The PDK used here is IHP SG13G2 with a modified .lib file: the timing, capacitance and power values were changed, while the .lef, .gds and wire RC files are unchanged. All results below are for the modified .lib, and differ from what the original PDK gives.

===== config.mk =====
export PLATFORM = ihp-sg13g2
export DESIGN_NAME = mips_alu
export DESIGN_NICKNAME = d
export VERILOG_FILES = /design/src/rtl/mips_alu.sv
export SDC_FILE = /design/constraint.sdc
export NUM_CORES = 1
export LEC_CHECK = 0
export BUFFER_PORTS_ARGS = -buffer_cell sg13g2_buf_2
export CAP_MARGIN = 20
export CORE_MARGIN = 25
export CORE_UTILIZATION = 34
export DETAILED_ROUTE_END_ITERATION = 8
export LIB_FILES = /design/modified/sg13g2_stdcell_typ_1p20V_25C.lib
export PLACE_DENSITY = 0.52
export SYNTH_ARGS = -nofsm -noshare
export SYNTH_HDL_FRONTEND = slang
export SYNTH_SLANG_ARGS = --single-unit

===== constraint.sdc =====
create_clock -name clk -period 5.4 [get_ports clk]
set_clock_uncertainty 0.05 [all_clocks]
set_input_delay 1.08 -clock clk [delete_from_list [all_inputs] [get_ports clk]]
set_output_delay 1.08 -clock clk [all_outputs]
set_load 0.05 [all_outputs]

===== src/rtl/mips_alu.sv =====
// 32-bit MIPS ALU: AND/OR/ADD/SUB/SLT with a combinational result and
// registered status copies for trace.
module mips_alu #(
  parameter int WIDTH = 32
) (
  input  logic             clk,
  input  logic             rst_n,
  input  logic [WIDTH-1:0] AluOp1,
  input  logic [WIDTH-1:0] AluOp2,
  input  logic [2:0]       AluCtrl,
  output logic [WIDTH-1:0] AluResult,
  output logic             Zero,
  output logic             Overflow,
  output logic [WIDTH-1:0] AluResultQ,
  output logic             ZeroQ,
  output logic             OverflowQ
);

  localparam int MSB = WIDTH - 1;

  logic [WIDTH-1:0] sum;
  logic [WIDTH-1:0] diff;
  logic             ovf_add;
  logic             ovf_sub;
  logic             lt;

  logic is_and;
  logic is_or;
  logic is_add;
  logic is_sub;
  logic is_slt;

  logic [WIDTH-1:0] res_d;
  logic             ovf_d;
  logic             zero_d;

  logic [WIDTH-1:0] res_q;
  logic             ovf_q;
  logic             zero_q;

  assign sum  = AluOp1 + AluOp2;
  assign diff = AluOp1 + ~AluOp2 + {{(WIDTH-1){1'b0}}, 1'b1};

  assign ovf_add = (AluOp1[MSB] == AluOp2[MSB])
                && (sum[MSB] != AluOp1[MSB]);
  assign ovf_sub = (AluOp1[MSB] != AluOp2[MSB])
                && (diff[MSB] != AluOp1[MSB]);

  // Sign of the difference is wrong exactly when the subtract overflows.
  assign lt = diff[MSB] ^ ovf_sub;

  assign is_and = (AluCtrl == 3'b000);
  assign is_or  = (AluCtrl == 3'b001);
  assign is_add = (AluCtrl == 3'b010);
  assign is_sub = (AluCtrl == 3'b110);
  assign is_slt = (AluCtrl == 3'b111);

  always_comb begin
    res_d = '0;
    ovf_d = 1'b0;
    unique case (1'b1)
      is_and: res_d = AluOp1 & AluOp2;
      is_or:  res_d = AluOp1 | AluOp2;
      is_add: begin
        res_d = sum;
        ovf_d = ovf_add;
      end
      is_sub: begin
        res_d = diff;
        ovf_d = ovf_sub;
      end
      is_slt: res_d = {{(WIDTH-1){1'b0}}, lt};
      default: begin
        res_d = '0;
        ovf_d = 1'b0;
      end
    endcase
  end

  assign zero_d = ~|res_d;

  assign AluResult = res_d;
  assign Zero      = zero_d;
  assign Overflow  = ovf_d;

  always_ff @(posedge clk or negedge rst_n) begin
    if (!rst_n) begin
      res_q  <= '0;
      zero_q <= 1'b0;
      ovf_q  <= 1'b0;
    end else begin
      res_q  <= res_d;
      zero_q <= zero_d;
      ovf_q  <= ovf_d;
    end
  end

  assign AluResultQ = res_q;
  assign ZeroQ      = zero_q;
  assign OverflowQ  = ovf_q;

endmodule


===== ihp-sg13g2_excerpts/config.mk =====
# From ihp-sg13g2/config.mk (excerpt)
# A value set with ?= is a default, which the design's own settings replace.
export DONT_USE_CELLS += \
sg13g2_lgcp_1 \
sg13g2_sighold \
sg13g2_slgcp_1 \
sg13g2_dfrbp_2
export CORE_MARGIN ?= 17.5
export PLACE_DENSITY ?= 0.65
export MIN_ROUTING_LAYER    ?= Metal2
export MAX_ROUTING_LAYER    ?= Metal5

===== ihp-sg13g2_excerpts/tech.lef =====
# From ihp-sg13g2/lef/sg13g2_tech.lef (excerpt)
LAYER Metal2
  TYPE ROUTING ;
  DIRECTION VERTICAL ;
  PITCH 0.48 ;
  WIDTH 0.20 ;
END Metal2
LAYER Metal3
  TYPE ROUTING ;
  DIRECTION HORIZONTAL ;
  PITCH 0.42 ;
  WIDTH 0.20 ;
END Metal3
LAYER Metal4
  TYPE ROUTING ;
  DIRECTION VERTICAL ;
  PITCH 0.48 ;
  WIDTH 0.20 ;
END Metal4
LAYER Metal5
  TYPE ROUTING ;
  DIRECTION HORIZONTAL ;
  PITCH 0.42 ;
  WIDTH 0.20 ;
END Metal5
# From ihp-sg13g2/lef/sg13g2_stdcell.lef (excerpt)
SITE CoreSite
  CLASS CORE ;
  SIZE 0.48 BY 3.78 ;
END CoreSite

===== ihp-sg13g2_excerpts/setRC.tcl =====
# From ihp-sg13g2/setRC.tcl (excerpt)
# Resistance in kohm and capacitance in pF, per um of wire. Final timing uses extracted values instead.
set_layer_rc -layer Metal2 -resistance 2.53519E-03 -capacitance 1.69121E-04
set_layer_rc -layer Metal3 -resistance 1.54329E-03 -capacitance 1.82832E-04
set_layer_rc -layer Metal4 -resistance 6.31424E-04 -capacitance 1.66454E-04
set_layer_rc -layer Metal5 -resistance 6.84051E-04 -capacitance 8.57431E-05
set_wire_rc -signal -resistance 2.07259E-03 -capacitance 1.73072E-04
set_wire_rc -clock -resistance 2.48603E-03 -capacitance 1.44812E-04

===== ihp-sg13g2_excerpts/modified/cells.lib =====
/* modified .lib (not the original values) */
/* An excerpt, not the whole library; the values are the modified ones that the flow read. Cells:
   for some kinds of gate, the type with the most total area after synthesis (run 1). It also covers
   part of the worst setup path after layout (run 1). Delay tables are given for some arcs of that
   path, cut to the rows and columns near its slews and loads. Where several tables fit an arc's
   edges, the slowest sets its delay; tables that set no delay on this path are left out. Further
   tables are examples, with their first few index points only. Everything else is left out. */
/* /design/modified/sg13g2_stdcell_typ_1p20V_25C.lib (modified) */
library (sg13g2_stdcell_typ_1p20V_25C) {
  delay_model : table_lookup;
  capacitive_load_unit (1,pf);
  leakage_power_unit : "1pW";
  time_unit : "1ns";
  voltage_unit : "1V";
  input_threshold_pct_fall : 50;
  input_threshold_pct_rise : 50;
  nom_voltage : 1.2;
  output_threshold_pct_fall : 50;
  output_threshold_pct_rise : 50;
  slew_lower_threshold_pct_fall : 20;
  slew_lower_threshold_pct_rise : 20;
  slew_upper_threshold_pct_fall : 80;
  slew_upper_threshold_pct_rise : 80;
  power_lut_template (POWER_7x7ds1) {
    variable_1 : input_transition_time;
    variable_2 : total_output_net_capacitance;
  }
  lu_table_template (TIMING_DELAY_7x7ds1) {
    variable_1 : input_net_transition;
    variable_2 : total_output_net_capacitance;
  }
  power_lut_template (passive_POWER_7x1ds1) {
    variable_1 : input_transition_time;
  }
  cell (sg13g2_a21oi_1) {
    area : 9.072;
    cell_leakage_power : 129.359;
    pin (Y) {
      direction : "output";
      function : "!((A1*A2)+B1)";
      max_capacitance : 0.3;
    }
    pin (A1) {
      direction : "input";
      capacitance : 0.00397837;
    }
    pin (A2) {
      direction : "input";
      capacitance : 0.00402533;
    }
    pin (B1) {
      direction : "input";
      capacitance : 0.00379934;
    }
  }
  cell (sg13g2_a221oi_1) {
    area : 14.5152;
    pin (Y) {
      direction : "output";
      function : "!((A1*A2)+(B1*B2)+C1)";
      max_capacitance : 0.3;
      timing () {
        related_pin : "A2";
        timing_sense : negative_unate;
        timing_type : combinational;
        when : "(A1 * !B1 * !B2 * !C1)";
        cell_fall (TIMING_DELAY_7x7ds1) {
          index_1 ("0.0966, 0.174");
          index_2 ("0.001, 0.0234, 0.039");
          values ( \
            "0.0777862, 0.169542, 0.227427", \
            "0.0986251, 0.198946, 0.258528" \
          );
        }
      }
    }
    pin (A1) {
      direction : "input";
      capacitance : 0.00391585;
    }
    pin (A2) {
      direction : "input";
      capacitance : 0.00396326;
    }
    pin (B1) {
      direction : "input";
      capacitance : 0.00386038;
    }
    pin (B2) {
      direction : "input";
      capacitance : 0.00398718;
    }
    pin (C1) {
      direction : "input";
      capacitance : 0.00376979;
    }
  }
  cell (sg13g2_and3_1) {
    area : 12.7008;
    cell_leakage_power : 173.061;
    pin (X) {
      direction : "output";
      function : "(A*B*C)";
      max_capacitance : 0.3;
      timing () {
        related_pin : "A";
        timing_sense : positive_unate;
        timing_type : combinational;
        cell_rise (TIMING_DELAY_7x7ds1) {
          index_1 ("0.0186, 0.0966");
          index_2 ("0.001, 0.0234");
          values ( \
            "0.0728193, 0.134061", \
            "0.098577, 0.160233" \
          );
        }
      }
    }
    pin (A) {
      direction : "input";
      capacitance : 0.00268786;
    }
    pin (B) {
      direction : "input";
      capacitance : 0.00266527;
    }
    pin (C) {
      direction : "input";
      capacitance : 0.00267383;
    }
  }
  cell (sg13g2_buf_1) {
    area : 7.2576;
    cell_leakage_power : 125.761;
    pin (X) {
      direction : "output";
      function : "A";
      max_capacitance : 0.3;
    }
    pin (A) {
      direction : "input";
      capacitance : 0.0024671;
    }
  }
  cell (sg13g2_buf_2) {
    area : 9.072;
    pin (X) {
      direction : "output";
      function : "A";
      max_capacitance : 0.6;
      timing () {
        related_pin : "A";
        timing_sense : positive_unate;
        timing_type : combinational;
        cell_fall (TIMING_DELAY_7x7ds1) {
          index_1 ("0.0186, 0.0966");
          index_2 ("0.001, 0.0468");
          values ( \
            "0.0567744, 0.113988", \
            "0.0905157, 0.148939" \
          );
        }
      }
    }
    pin (A) {
      direction : "input";
      capacitance : 0.00285499;
    }
  }
  cell (sg13g2_dfrbpq_1) {
    area : 48.9888;
    cell_leakage_power : 454.359;
    pin (Q) {
      direction : "output";
      function : "IQ";
      max_capacitance : 0.3;
      timing () {
        related_pin : "CLK";
        timing_sense : non_unate;
        timing_type : rising_edge;
        cell_rise (TIMING_DELAY_7x7ds1) {
          index_1 ("0.0186, 0.0966");
          index_2 ("0.001, 0.0234");
          values ( \
            "0.206332, 0.292454", \
            "0.255926, 0.342807" \
          );
        }
      }
    }
    pin (CLK) {
      direction : "input";
      capacitance : 0.00384986;
      internal_power () {
        rise_power (passive_POWER_7x1ds1) {
          index_1 ("0.0186, 0.0966, 0.174");
          values ( \
            "0.00673855, 0.0065029, 0.00651901" \
          );
        }
      }
    }
    pin (D) {
      direction : "input";
      capacitance : 0.00197327;
    }
    pin (RESET_B) {
      direction : "input";
      capacitance : 0.00707046;
    }
    ff (IQ,IQN) {
      clear : "RESET_B'";
      clocked_on : "CLK";
      next_state : "D";
    }
  }
  cell (sg13g2_inv_1) {
    area : 5.4432;
    cell_leakage_power : 67.4134;
    pin (Y) {
      direction : "output";
      function : "!(A)";
      max_capacitance : 0.3;
      timing () {
        related_pin : "A";
        timing_sense : negative_unate;
        timing_type : combinational;
        cell_rise (TIMING_DELAY_7x7ds1) {
          index_1 ("0.0186, 0.0966, 0.174");
          index_2 ("0.001, 0.0234, 0.039");
          values ( \
            "0.0255002, 0.105272, 0.15889", \
            "0.0493934, 0.15795, 0.213704", \
            "0.0613295, 0.199677, 0.261934" \
          );
        }
      }
    }
    pin (A) {
      direction : "input";
      capacitance : 0.00384238;
    }
  }
  cell (sg13g2_mux2_1) {
    area : 18.144;
    cell_leakage_power : 214.315;
    pin (X) {
      direction : "output";
      function : "(!S*A0)+(S*A1)";
      max_capacitance : 0.3;
    }
    pin (A0) {
      direction : "input";
      capacitance : 0.00333666;
    }
    pin (A1) {
      direction : "input";
      capacitance : 0.00346153;
    }
    pin (S) {
      direction : "input";
      capacitance : 0.00606037;
    }
  }
  cell (sg13g2_mux2_2) {
    area : 19.9584;
    pin (X) {
      direction : "output";
      function : "(!S*A0)+(S*A1)";
      max_capacitance : 0.6;
      timing () {
        related_pin : "S";
        timing_sense : negative_unate;
        timing_type : combinational;
        when : "(A0 * !A1)";
        cell_rise (TIMING_DELAY_7x7ds1) {
          index_1 ("0.0186, 0.0966");
          index_2 ("0.001, 0.0468, 0.078");
          values ( \
            "0.114835, 0.184757, 0.224428", \
            "0.144931, 0.214908, 0.254621" \
          );
        }
      }
    }
    pin (A0) {
      direction : "input";
      capacitance : 0.0033265;
    }
    pin (A1) {
      direction : "input";
      capacitance : 0.00345032;
    }
    pin (S) {
      direction : "input";
      capacitance : 0.00605062;
    }
  }
  cell (sg13g2_nand2_1) {
    area : 7.2576;
    cell_leakage_power : 116.181;
    pin (Y) {
      direction : "output";
      function : "!(A*B)";
      max_capacitance : 0.3;
    }
    pin (A) {
      direction : "input";
      capacitance : 0.00395372;
    }
    pin (B) {
      direction : "input";
      capacitance : 0.00408002;
    }
  }
  cell (sg13g2_nand3_1) {
    area : 9.072;
    pin (Y) {
      direction : "output";
      function : "!(A*B*C)";
      max_capacitance : 0.3;
      timing () {
        related_pin : "B";
        timing_sense : negative_unate;
        timing_type : combinational;
        cell_rise (TIMING_DELAY_7x7ds1) {
          index_1 ("0.0186, 0.0966");
          index_2 ("0.001, 0.0234");
          values ( \
            "0.0345585, 0.108922", \
            "0.066745, 0.159615" \
          );
        }
      }
    }
    pin (A) {
      direction : "input";
      capacitance : 0.00394528;
    }
    pin (B) {
      direction : "input";
      capacitance : 0.004123;
    }
    pin (C) {
      direction : "input";
      capacitance : 0.00408146;
    }
  }
  cell (sg13g2_nor2_1) {
    area : 7.2576;
    cell_leakage_power : 90.3866;
    pin (Y) {
      direction : "output";
      function : "!(A+B)";
      max_capacitance : 0.3;
    }
    pin (A) {
      direction : "input";
      capacitance : 0.00331434;
    }
    pin (B) {
      direction : "input";
      capacitance : 0.00318178;
    }
  }
  cell (sg13g2_nor4_2) {
    area : 21.7728;
    pin (Y) {
      direction : "output";
      function : "!(A+B+C+D)";
      max_capacitance : 0.6;
      timing () {
        related_pin : "A";
        timing_sense : negative_unate;
        timing_type : combinational;
        cell_rise (TIMING_DELAY_7x7ds1) {
          index_1 ("0.0186, 0.0966");
          index_2 ("0.001, 0.0468");
          values ( \
            "0.11454, 0.397697", \
            "0.14076, 0.424484" \
          );
        }
      }
    }
    pin (A) {
      direction : "input";
      capacitance : 0.00627718;
    }
    pin (B) {
      direction : "input";
      capacitance : 0.0062317;
    }
    pin (C) {
      direction : "input";
      capacitance : 0.00618255;
    }
    pin (D) {
      direction : "input";
      capacitance : 0.00603203;
    }
  }
  cell (sg13g2_o21ai_1) {
    area : 9.072;
    cell_leakage_power : 119.042;
    pin (Y) {
      direction : "output";
      function : "!((A1+A2)*B1)";
      max_capacitance : 0.3;
      timing () {
        related_pin : "A1";
        timing_sense : negative_unate;
        timing_type : combinational;
        cell_rise (TIMING_DELAY_7x7ds1) {
          index_1 ("0.0186, 0.0966, 0.174");
          index_2 ("0.001, 0.0234");
          values ( \
            "0.0601573, 0.201264", \
            "0.0858135, 0.230429", \
            "0.102496, 0.255389" \
          );
        }
      }
      internal_power () {
        related_pin : "B1";
        rise_power (POWER_7x7ds1) {
          index_1 ("0.0186, 0.0966");
          index_2 ("0.001, 0.0234");
          values ( \
            "0.00126008, 0.0016422", \
            "0.00114597, 0.00146658" \
          );
        }
      }
    }
    pin (A1) {
      direction : "input";
      capacitance : 0.0034727;
    }
    pin (A2) {
      direction : "input";
      capacitance : 0.00344082;
    }
    pin (B1) {
      direction : "input";
      capacitance : 0.00330592;
    }
  }
  cell (sg13g2_or2_1) {
    area : 9.072;
    cell_leakage_power : 88.4691;
    pin (X) {
      direction : "output";
      function : "(A+B)";
      max_capacitance : 0.3;
    }
    pin (A) {
      direction : "input";
      capacitance : 0.00333281;
    }
    pin (B) {
      direction : "input";
      capacitance : 0.00310111;
    }
  }
  cell (sg13g2_or4_1) {
    area : 14.5152;
    pin (X) {
      direction : "output";
      function : "(A+B+C+D)";
      max_capacitance : 0.3;
      timing () {
        related_pin : "C";
        timing_sense : positive_unate;
        timing_type : combinational;
        cell_fall (TIMING_DELAY_7x7ds1) {
          index_1 ("0.0186, 0.0966, 0.174");
          index_2 ("0.001, 0.0234");
          values ( \
            "0.137978, 0.209888", \
            "0.159248, 0.231689", \
            "0.176982, 0.250131" \
          );
        }
      }
    }
    pin (A) {
      direction : "input";
      capacitance : 0.0034936;
    }
    pin (B) {
      direction : "input";
      capacitance : 0.00337115;
    }
    pin (C) {
      direction : "input";
      capacitance : 0.00332693;
    }
    pin (D) {
      direction : "input";
      capacitance : 0.00321609;
    }
  }
  cell (sg13g2_xnor2_1) {
    area : 14.5152;
    cell_leakage_power : 198.662;
    pin (Y) {
      direction : "output";
      function : "!(A^B)";
      max_capacitance : 0.3;
      timing () {
        related_pin : "A";
        timing_sense : non_unate;
        timing_type : combinational;
        cell_rise (TIMING_DELAY_7x7ds1) {
          index_1 ("0.0186, 0.0966, 0.174");
          index_2 ("0.001, 0.0234, 0.039");
          values ( \
            "0.0576599, 0.1976, 0.292928", \
            "0.0868541, 0.231698, 0.327412", \
            "0.10499, 0.261149, 0.35769" \
          );
        }
      }
      internal_power () {
        related_pin : "B";
        rise_power (POWER_7x7ds1) {
          index_1 ("0.0186, 0.0966, 0.174");
          index_2 ("0.001, 0.0234, 0.039");
          values ( \
            "0.0070001, 0.00697101, 0.00681219", \
            "0.00670337, 0.00684211, 0.00680839", \
            "0.00670828, 0.00685437, 0.00680598" \
          );
        }
      }
    }
    pin (A) {
      direction : "input";
      capacitance : 0.0081516;
    }
    pin (B) {
      direction : "input";
      capacitance : 0.00737805;
    }
  }
}

Results with the modified .lib:
Use of the excerpt's cells after synthesis (run 1)
{"cell_type": "dfrbpq_1", "n": 34, "total_area_um2": 1665.6}
{"cell_type": "o21ai_1", "n": 134, "total_area_um2": 1215.6}
{"cell_type": "xnor2_1", "n": 54, "total_area_um2": 783.8}
{"cell_type": "nor2_1", "n": 74, "total_area_um2": 537.1}
{"cell_type": "a21oi_1", "n": 58, "total_area_um2": 526.2}
{"cell_type": "nand2_1", "n": 72, "total_area_um2": 522.5}
{"cell_type": "a221oi_1", "n": 28, "total_area_um2": 406.4}
{"cell_type": "buf_1", "n": 50, "total_area_um2": 362.9}
{"cell_type": "inv_1", "n": 56, "total_area_um2": 304.8}
{"cell_type": "nand3_1", "n": 31, "total_area_um2": 281.2}
{"cell_type": "buf_2", "n": 29, "total_area_um2": 263.1}
{"cell_type": "mux2_1", "n": 8, "total_area_um2": 145.2}
{"cell_type": "or2_1", "n": 16, "total_area_um2": 145.2}
{"cell_type": "or4_1", "n": 9, "total_area_um2": 130.6}
{"cell_type": "and3_1", "n": 10, "total_area_um2": 127.0}
{"cell_type": "nor4_2", "n": 1, "total_area_um2": 21.8}
{"cell_type": "mux2_2", "n": 1, "total_area_um2": 20.0}
{"cell_type": "types not in the excerpt (18)", "n": 193, "total_area_um2": 2217.8}
{"cell_type": "total", "n": 858, "total_area_um2": 9676.8}

Worst setup path after layout (run 1), arc by arc
Loads are pin plus wire capacitance. Wire resistance can move a delay away from a plain table lookup.
{"block": "layout_path_start", "kind": "input port to output port", "input_arrival_ns": 1.0800}
{"cell_type": "buf_2", "arc": "A->X", "edge_in_out": "fall->fall", "input_wire_delay_ns": 0.0000, "in_slew_ns": 0.0001, "output_load_pF": 0.0455, "arc_delay_ns": 0.1034, "out_arrival_ns": 1.1835}
{"cell_type": "a21o_1", "arc": "B1->X", "edge_in_out": "fall->fall", "input_wire_delay_ns": 0.0005, "in_slew_ns": 0.0761, "output_load_pF": 0.0045, "arc_delay_ns": 0.1091, "out_arrival_ns": 1.2931}
{"cell_type": "a221oi_1", "arc": "B2->Y", "edge_in_out": "fall->rise", "input_wire_delay_ns": 0.0000, "in_slew_ns": 0.0278, "output_load_pF": 0.0046, "arc_delay_ns": 0.1257, "out_arrival_ns": 1.4188}
{"cell_type": "or3_1", "arc": "B->X", "edge_in_out": "rise->rise", "input_wire_delay_ns": 0.0000, "in_slew_ns": 0.1099, "output_load_pF": 0.0160, "arc_delay_ns": 0.1246, "out_arrival_ns": 1.5434}
{"cell_type": "nand3_1", "arc": "A->Y", "edge_in_out": "rise->fall", "input_wire_delay_ns": 0.0005, "in_slew_ns": 0.0617, "output_load_pF": 0.0199, "arc_delay_ns": 0.2082, "out_arrival_ns": 1.7521}
{"cell_type": "nor4_1", "arc": "C->Y", "edge_in_out": "fall->rise", "input_wire_delay_ns": 0.0004, "in_slew_ns": 0.2153, "output_load_pF": 0.0097, "arc_delay_ns": 0.2629, "out_arrival_ns": 2.0154}
{"cell_type": "a221oi_1", "arc": "C1->Y", "edge_in_out": "rise->fall", "input_wire_delay_ns": 0.0001, "in_slew_ns": 0.2357, "output_load_pF": 0.0063, "arc_delay_ns": 0.0850, "out_arrival_ns": 2.1005}
{"cell_type": "buf_2", "arc": "A->X", "edge_in_out": "fall->fall", "input_wire_delay_ns": 0.0001, "in_slew_ns": 0.0908, "output_load_pF": 0.0251, "arc_delay_ns": 0.1184, "out_arrival_ns": 2.2190}
{"cell_type": "nand3_1", "arc": "B->Y", "edge_in_out": "fall->rise", "input_wire_delay_ns": 0.0005, "in_slew_ns": 0.0480, "output_load_pF": 0.0101, "arc_delay_ns": 0.0798, "out_arrival_ns": 2.2993}
{"cell_type": "nand4_1", "arc": "B->Y", "edge_in_out": "rise->fall", "input_wire_delay_ns": 0.0001, "in_slew_ns": 0.0712, "output_load_pF": 0.0176, "arc_delay_ns": 0.2613, "out_arrival_ns": 2.5607}
{"cell_type": "nand4_1", "arc": "A->Y", "edge_in_out": "fall->rise", "input_wire_delay_ns": 0.0003, "in_slew_ns": 0.2596, "output_load_pF": 0.0060, "arc_delay_ns": 0.1193, "out_arrival_ns": 2.6803}
{"cell_type": "nand3_1", "arc": "B->Y", "edge_in_out": "rise->fall", "input_wire_delay_ns": 0.0001, "in_slew_ns": 0.0968, "output_load_pF": 0.0146, "arc_delay_ns": 0.1947, "out_arrival_ns": 2.8751}
{"cell_type": "a221oi_1", "arc": "A2->Y", "edge_in_out": "fall->rise", "input_wire_delay_ns": 0.0002, "in_slew_ns": 0.1708, "output_load_pF": 0.0102, "arc_delay_ns": 0.2217, "out_arrival_ns": 3.0970}
{"cell_type": "a221oi_1", "arc": "A2->Y", "edge_in_out": "rise->fall", "input_wire_delay_ns": 0.0001, "in_slew_ns": 0.1691, "output_load_pF": 0.0040, "arc_delay_ns": 0.1106, "out_arrival_ns": 3.2077}
{"cell_type": "buf_2", "arc": "A->X", "edge_in_out": "fall->fall", "input_wire_delay_ns": 0.0000, "in_slew_ns": 0.0767, "output_load_pF": 0.0200, "arc_delay_ns": 0.1060, "out_arrival_ns": 3.3138}
{"cell_type": "mux2_2", "arc": "S->X", "edge_in_out": "fall->rise", "input_wire_delay_ns": 0.0001, "in_slew_ns": 0.0406, "output_load_pF": 0.0094, "arc_delay_ns": 0.1361, "out_arrival_ns": 3.4499}
{"cell_type": "a21oi_2", "arc": "A2->Y", "edge_in_out": "rise->fall", "input_wire_delay_ns": 0.0001, "in_slew_ns": 0.0374, "output_load_pF": 0.0041, "arc_delay_ns": 0.0478, "out_arrival_ns": 3.4978}
{"cell_type": "or4_1", "arc": "C->X", "edge_in_out": "fall->fall", "input_wire_delay_ns": 0.0000, "in_slew_ns": 0.0451, "output_load_pF": 0.0140, "arc_delay_ns": 0.1870, "out_arrival_ns": 3.6848}
{"cell_type": "nor4_2", "arc": "A->Y", "edge_in_out": "fall->rise", "input_wire_delay_ns": 0.0002, "in_slew_ns": 0.0642, "output_load_pF": 0.0110, "arc_delay_ns": 0.1914, "out_arrival_ns": 3.8765}
{"cell_type": "buf_4", "arc": "A->X", "edge_in_out": "rise->rise", "input_wire_delay_ns": 0.0002, "in_slew_ns": 0.1657, "output_load_pF": 0.0542, "arc_delay_ns": 0.1706, "out_arrival_ns": 4.0473}
{"block": "layout_path_end", "t_arrival_ns": 4.0486, "t_required_ns": 4.2700, "slack_ns": 0.2214}

Results with the modified .lib:
==> flow_summary.json, run 1 <==
{
  "synthFlopType": "dfrbpq_1",
  "synth_area_sq_mm": 0.00968,
  "fmax_ghz": 0.193,
  "cts_max_level": 3,
  "cts_buffers": 9,
  "netlist_top_cells_area": "dfrbpq_1, o21ai_1, xnor2_1",
  "yosysWarningCount": 1,
  "rows": 44,
  "setup_slack_ps": 221,
  "drt_iter0_markers": 413,
  "layout_commonest_cell": "buf_2",
  "tritoncts": "done",
  "routed_wl_microns": 29200,
  "cts_buffer_depth": 2,
  "finalHoldViolCount": 0,
  "wl_per_cell_microns": 27.9,
  "p_total_uw": 915,
  "setup_tns_ps": 0,
  "setup_viol": 0,
  "multi_input_area_sq_mm": 0.00692,
  "grt_first_pass_wirelength_microns": 43700,
  "p_clk_share_pct": 22.6,
  "dieArea_sq_mm": 0.0478,
  "port_buffers": 136,
  "synth_fp_nets": 927,
  "regArea_sq_mm": 0.00167,
  "grt_pass1_vias": 6442,
  "grt-ovfl-total": 0,
  "slew_headroom_pct": 79.2,
  "stdcell_area_sq_mm": 0.0114,
  "vias_per_cell": 6.25,
  "crit_path_max_fanout": 8,
  "clock-sinks": 34,
  "power_density_mw_per_mm2": 80.3,
  "nNetsFinal": 1111,
  "max-vdd-ir-drop_uv": 1820,
  "ios": 137,
  "cp-endpoint": "Zero",
  "remaining_drc_errors": 0,
  "synth_top_area_cell": "dfrbpq_1",
  "start_util_pct": 34.6,
  "status": "finished, final reports clean",
  "syn_inst": 858,
  "clock_tree.root_cell": "buf_8",
  "antenna_found_initial": 0,
  "netSwitchingPower_uw": 443,
  "core_region_area_sq_mm": 0.0279,
  "cts_hold_buf": 0,
  "worstMarginPinSlew_ps": 521,
  "layout_common_cells": "buf_2, o21ai_1, buf_1, nor2_1, nand2_1",
  "dp_hpwl_microns": 24500,
  "leakagePower_nw": 1470,
  "place_area_sq_mm": 0.0109,
  "insertedDiodeCount": 0,
  "path_class": "in -> out",
  "cp-start-kind": "input pin",
  "synth-seq-cells": 34,
  "avgSynthCellArea_sq_um": 11.3,
  "synthDistinctLibCells": 35,
  "internal_power_uw": 470,
  "synth_top_area_share_pct": 17.2,
  "critPathCaptureType": "output port",
  "sequentialPowerShare_pct": 25.5,
  "grt_max_degree": 9,
  "drtPass1Iterations": 5,
  "combPwrFrac_pct": 51.9,
  "switching_share_pct": 48.4,
  "place_congestion": 0.550,
  "whs_ps": 1080,
  "drive_gt1_share_pct": 17.0,
  "worstSetupStartpoint": "AluOp2[15]",
  "drv_fanout": 0,
  "areaGrowthSynthToFinish_pct": 17.7,
  "final.period_utilization_pct": 95.9,
  "die_y_microns": 219,
  "ys_seq_area_share_pct": 17.2,
  "period_needed_ps": 5180,
  "worstPathArrival_ps": 4050,
  "slew_viol_final": 0,
  "nFillCells": 1881,
  "ant_nets": 0,
  "via_count": 6541,
  "clk_pin_slew_ps": 30,
  "place_ws_ps": 16.8,
  "grt_usage_pct": 7.92,
  "drv_cap": 0,
  "crit_required_ps": 4270,
  "hold_path.class": "in -> async",
  "fp.dieW_microns": 219,
  "nWellTaps": 0
}
flip-flops by register name, summed over array words and instances, names as in the netlist:
name and flops:
ZeroQ 1, AluResultQ 32, OverflowQ 1
through the flow:
stage,util (%),instances
floorplan,-,858
global placement,38.9,1011
detailed placement,38.9,1011
CTS,40.0,1026
global route,40.8,1046
finish,40.8,1046
kinds of logic (layout without fill, tap and decap cells):
group | count (synthesis) | count (layout) | synth area share (%)
simple gates | 319 | 319 | 29.3
xor+xnor | 75 | 75 | 11.3
compound gates | 275 | 275 | 28.8
buf+inv | 146 | 334 | 11.8
flops | 34 | 34 | 17.2
mux | 9 | 9 | 1.71
metal layers:
| metal | routed length (microns) | global-route usage [%] |
|---|---|---|
| Metal3 | 14200 | 13.8 |
| Metal5 | 0 | 0 |
| Metal2 | 14200 | 18.3 |
| Metal4 | 821 | 0 |
synthesized netlist by cell type (2+ instances only):
cell type,instances
or3_1,7
nand2b_1,18
nor4_1,5
o21ai_1,134
nor2_1,74
a221oi_1,28
xor2_1,21
or2_1,16
nand4_1,16
dfrbpq_1,34
a22oi_1,33
and3_1,10
buf_1,50
and4_1,2
buf_4,8
buf_8,2
mux2_1,8
and2_1,11
a21o_1,21
xnor2_1,54
nand2_1,72
nor2b_1,19
nand3b_1,5
nand2_2,2
nand3_1,31
buf_2,29
a21oi_1,58
or4_1,9
nor3_1,20
inv_1,56
how the worst min path moves through the flow:
stage                from             to  slack [ps]  cells after the start
floorplan           rst_n  AluResultQ[0]        1160                      0
detailed placement  rst_n  AluResultQ[1]        1260                      1
global placement    rst_n  AluResultQ[2]        1260                      1
global route        rst_n  AluResultQ[2]        1080                      1
CTS                 rst_n  AluResultQ[2]        1080                      1
finish              rst_n  AluResultQ[2]        1080                      1
critical path, stage by stage:
cell and delay [ps]:
buf_2 100, a21o_1 110, a221oi_1 130, or3_1 120
nand3_1 210, nor4_1 260, a221oi_1 90, buf_2 120
nand3_1 80, nand4_1 260, nand4_1 120, nand3_1 190
a221oi_1 220, a221oi_1 110, buf_2 110, mux2_2 140
a21oi_2 50, or4_1 190, nor4_2 190, buf_4 170
power groups by stage:
stage	Combinational [mW]	Sequential (mW)	Clock, mW
3_3_place_gp	0.470	0.234	0
2_1_floorplan	0.297	0.280	0
3_5_place_dp	0.467	0.235	0
4_1_cts	0.469	0.233	0.211
6_report	0.475	0.233	0.207
5_1_grt	0.518	0.234	0.221
what timing repair did:
action | 4_1_cts | 5_1_grt
setup buffers | 0 | 21
setup endpoints to repair | 0 | 4
gates resized for setup | 0 | 13
area by class of cell:
class                   count  area share [%]
repair buffers            263            19.3
flip-flops and latches     34            14.6
inverters                  56            2.68
multi-input cells         678            60.7
clock buffers              15            2.63
Power figures use the tool's default switching activity.
==> inputs of run 2 (changes only) <==
--- a/config.mk
+++ b/config.mk
@@ -7,11 +7,12 @@
 export LEC_CHECK = 0
 export BUFFER_PORTS_ARGS = -buffer_cell sg13g2_buf_2
 export CAP_MARGIN = 20
+export CORE_ASPECT_RATIO = 1.25
 export CORE_MARGIN = 25
-export CORE_UTILIZATION = 34
+export CORE_UTILIZATION = 57
 export DETAILED_ROUTE_END_ITERATION = 8
 export LIB_FILES = /design/modified/sg13g2_stdcell_typ_1p20V_25C.lib
-export PLACE_DENSITY = 0.52
+export PLACE_DENSITY = 0.81
 export SYNTH_ARGS = -nofsm -noshare
 export SYNTH_HDL_FRONTEND = slang
 export SYNTH_SLANG_ARGS = --single-unit
Results with the modified .lib:
==> flow_summary.json, run 2 (synthesized netlist as in run 1, its figures left out) <==
{
  "via_count": 6772,
  "grt.metal4_usage_pct": 0.435,
  "nNetsFinal": 1098,
  "wl_metal2_microns": 13400,
  "insertedDiodeCount": 0,
  "status": "finished, final reports clean",
  "grt_usage_pct": 10.4,
  "ant_nets": 0,
  "crit_required_ps": 4270,
  "ios": 137,
  "nWellTaps": 0,
  "worstPathArrival_ps": 4130,
  "clk_pin_slew_ps": 30,
  "path_class": "in -> out",
  "slew_headroom_pct": 82.1,
  "p_total_uw": 909,
  "core_region_area_sq_mm": 0.0166,
  "start_util_pct": 58.2,
  "final.period_utilization_pct": 97.4,
  "rows": 38,
  "vias_per_cell": 6.56,
  "clock-sinks": 34,
  "final_core_util_pct": 67.9,
  "fp.dieW_microns": 167,
  "clock_tree.root_cell": "buf_8",
  "setup_viol": 0,
  "stdcell_count": 1033,
  "hold_path.class": "in -> reg",
  "wl_per_cell_microns": 26.0,
  "layout_commonest_cell": "buf_2",
  "grt.busiest_layer": "Metal2",
  "dieArea_sq_mm": 0.0326,
  "port_buffers": 136,
  "drive_gt1_share_pct": 17.2,
  "drtPass1Iterations": 5,
  "hold_depth": 5,
  "cts_buffer_depth": 2,
  "grt_first_pass_wirelength_microns": 39800,
  "dr_wl_metal3_microns": 11200,
  "power_density_mw_per_mm2": 80.6,
  "grt_use_metal2_pct": 27.0,
  "place_congestion": 0.560,
  "cts_hold_buf": 0,
  "finalHoldViolCount": 0,
  "slew_viol_final": 0,
  "critPathCaptureType": "output port",
  "grt.metal3_usage_pct": 15.5,
  "grt_max_degree": 9,
  "grt-ovfl-total": 0,
  "place_ws_ps": -42.6,
  "setup_slack_ps": 141,
  "drt_iter0_markers": 634,
  "nFillCells": 946,
  "drv_fanout": 0,
  "cts_max_level": 3,
  "grt_pass1_vias": 6092,
  "die_y_microns": 196,
  "whs_ps": 1260,
  "worstMarginPinSlew_ps": 450,
  "antenna_found_initial": 0,
  "remaining_drc_errors": 0,
  "tritoncts": "done",
  "crit_path_max_fanout": 6,
  "cp-start-kind": "input pin",
  "leakagePower_nw": 491,
  "drv_cap": 0,
  "period_needed_ps": 5260,
  "min_to": "AluResultQ[9]",
  "place_inst": 994,
  "layout_common_cells": "buf_2, o21ai_1, buf_1, nor2_1, nand2_1",
  "routed_wl_microns": 26800,
  "max-vdd-ir-drop_uv": 1160,
  "min_from": "AluOp2[9]",
  "largest_reg_flops": 32,
  "cts_buffers": 9,
  "areaGrowthSynthToFinish_pct": 16.6,
  "metal4WireLength_microns": 2200,
  "dp_hpwl_microns": 21900,
  "fmax_ghz": 0.190,
  "regArea_sq_mm": 0.00167,
  "multi_input_area_sq_mm": 0.00691
}
-- run 2: worst max-delay path by stage --
stage              start    to  slack (ps)  cells past startpoint
2_1_floorplan  AluOp1[2]  Zero          20                     20
3_3_place_gp   AluOp1[1]  Zero          40                     20
3_5_place_dp   AluOp1[1]  Zero         -40                     20
4_1_cts        AluOp2[7]  Zero           4                     19
5_1_grt        AluOp1[5]  Zero         -80                     24
6_report       AluOp1[5]  Zero         140                     24
-- run 2: critical path, stage by stage --
cell and delay (ps):
buf_2 70, buf_1 120, nand2_1 120, nand2_1 90, a221oi_1 110, a221oi_1 70
buf_2 100, a22oi_1 70, buf_2 100, a221oi_1 60, buf_2 100, nand4_1 60
buf_1 100, nand4_1 270, nand4_1 130, nand3_1 250, a221oi_1 230, a221oi_1 110
buf_2 120, mux2_1 140, a21oi_2 50, or4_1 210, nor4_2 190, buf_4 170
-- run 2: metrics by stage --
stage	cell area (sq um)	setup TNS, ps
detailed placement	10700	-42.6
CTS	11100	0
floorplan	9680	0
global route	11300	-83.5
finish	11300	0
global placement	10700	0
-- run 2: timing repair --
item | in CTS | in global routing
endpoints found under the setup margin | 1 | 3
setup buffers | 3 | 21
gates resized for setup | 0 | 12
pin swaps | 2 | 20
-- run 2: routing by layer --
layer   part of all wire (%)  up-vias
Metal4                   8.2        2
Metal1                     -     3340
Metal3                    42      374
Metal2                    50     3056
Metal5                  0.10        -
-- run 2: cell type report --
type / instances / share of cell area, %
clock buffer: 15 / 2.65
inverter: 56 / 2.70
multi-input combinational: 678 / 61.3
timing repair buffer: 250 / 18.6
sequential: 34 / 14.8
-- run 2: power breakdown --
group	total, mW	switching (mW)	internal (mW)
clock network	0.206	0.0952	0.110
registers	0.234	0.00503	0.228
logic	0.470	0.340	0.129
total	0.909	0.441	0.468
==> inputs of run 3 (changes only) <==
--- a/config.mk
+++ b/config.mk
@@ -8,7 +8,7 @@
 export BUFFER_PORTS_ARGS = -buffer_cell sg13g2_buf_2
 export CAP_MARGIN = 20
 export CORE_ASPECT_RATIO = 1.25
-export CORE_MARGIN = 25
+export CORE_MARGIN = 20
 export CORE_UTILIZATION = 57
 export DETAILED_ROUTE_END_ITERATION = 8
 export LIB_FILES = /design/modified/sg13g2_stdcell_typ_1p20V_25C.lib
Results with the modified .lib:
==> flow_summary.json, run 3 (synthesized netlist as in run 1, its figures left out) <==
{
  "wl_per_cell_microns": 25.9,
  "slowest_delay_ps": 200,
  "cp-start-kind": "input pin",
  "layout_commonest_cell": "buf_2",
  "crit_family": "simple AND/OR/NAND/NOR gates",
  "max-vdd-ir-drop_uv": 1380,
  "clk_pin_slew_ps": 30,
  "drt_iter0_markers": 638,
  "hold_path.class": "in -> async",
  "drtPass1Iterations": 4,
  "die_y_microns": 186,
  "nFillCells": 872,
  "cts_max_level": 3,
  "place_inst": 982,
  "cts_buffers": 9,
  "drv_cap": 0,
  "layout_common_cells": "buf_2, o21ai_1, buf_1, nor2_1, nand2_1",
  "areaGrowthSynthToFinish_pct": 14.8,
  "worstPathArrival_ps": 4060,
  "clock_tree.root_cell": "buf_8",
  "worstSetupStartpoint": "AluOp1[1]",
  "nNetsFinal": 1076,
  "power_density_mw_per_mm2": 81.2,
  "grt_pass1_vias": 6140,
  "rows": 37,
  "final_core_util_pct": 68.4,
  "stdcell_area_sq_mm": 0.0111,
  "ant_nets": 0,
  "grt_first_pass_wirelength_microns": 39700,
  "path_common_cell": "o21ai_1",
  "final.period_utilization_pct": 96.1,
  "fmax_ghz": 0.193,
  "worstMarginPinSlew_ps": 684,
  "grt_max_degree": 9,
  "largest_reg_flops": 32,
  "port_buffers": 136,
  "place_congestion": 0.538,
  "setup_viol": 0,
  "grt_usage_pct": 11.8,
  "critPathSlowestCell": "o21ai_1",
  "remaining_drc_errors": 0,
  "core_region_area_sq_mm": 0.0162,
  "cts_buffer_depth": 2,
  "dp_hpwl_microns": 21600,
  "dieArea_sq_mm": 0.0291,
  "start_util_pct": 59.6,
  "via_count": 6699,
  "path_cells": "buf_2 -> buf_1 -> inv_1 -> o21ai_1 -> nand2_2 -> a221oi_1 -> buf_2 -> nor2_1 -> o21ai_1 -> a21o_1 -> o21ai_1 -> xnor2_1 -> a221oi_1 -> and3_1 -> nand4_1 -> nor4_2 -> and4_1 -> nand4_1 -> nor4_2 -> buf_4",
  "place_area_sq_mm": 0.0106,
  "path_class": "in -> out",
  "clock-sinks": 34,
  "finalHoldViolCount": 0,
  "routed_wl_microns": 26100,
  "slew_viol_final": 0,
  "nWellTaps": 0,
  "crit_required_ps": 4270,
  "stdcell_count": 1011,
  "slew_headroom_pct": 72.7,
  "period_needed_ps": 5190,
  "critPathCaptureType": "output port",
  "drive_gt1_share_pct": 17.0,
  "antenna_found_initial": 0,
  "crit_path_max_fanout": 5,
  "tritoncts": "done",
  "status": "finished, final reports clean",
  "leakagePower_nw": 491,
  "setup_tns_ps": 0,
  "vias_per_cell": 6.63,
  "fp.dieW_microns": 157,
  "insertedDiodeCount": 0,
  "path_buf_inv": 5,
  "drv_fanout": 0,
  "grt-ovfl-total": 0,
  "ios": 137,
  "p_total_uw": 901
}
run 3: final timing paths:
kind	endpoint	slack, ps	depth (start not counted)
hold / removal	AluResultQ[30]	1140	1
setup / recovery	Zero	210	20
min in group clk	AluResultQ[29]	1260	4
max in group asynchronous	AluResultQ[26]	3500	3
run 3: through the flow:
stage | hold WS [ps] | setup slack [ps]
global route | 1120 | -16.2
CTS | 1130 | 0.315
global placement | 1310 | 27.7
floorplan | 1160 | 20.6
detailed placement | 1310 | -49.3
finish | 1140 | 212
run 3: repair_timing:
action	CTS	global route
endpoints found under the hold margin	0	0
setup buffers	2	12
pin swaps	2	13
endpoints found under the setup margin	1	3
resized for setup	0	8
hold buffers	0	0
run 3: final cells by class:
class,instances,area [sq um],area share [%]
multi-input combinational,678,6900,62.1
timing repair buffer,228,1940,17.4
sequential,34,1670,15.0
inverter,56,305,2.74
clock buffer,15,299,2.70
run 3: power breakdown:
| part | total (mW) | switching, mW | internal (mW) |
|---|---|---|---|
| clock | 0.206 | 0.0948 | 0.110 |
| sequential | 0.233 | 0.00464 | 0.228 |
| combinational | 0.463 | 0.337 | 0.125 |
run 3: routing by layer:
layer / wire length [microns] / share of wire, % / vias up / track usage [%]
Metal4: 2180 / 8.3 / 5 / 0.904
Metal2: 13000 / 50 / 3003 / 30.9
Metal5: 23 / 0.088 / - / 0
Metal1: - / - / 3297 / -
Metal3: 10900 / 42 / 394 / 17.2
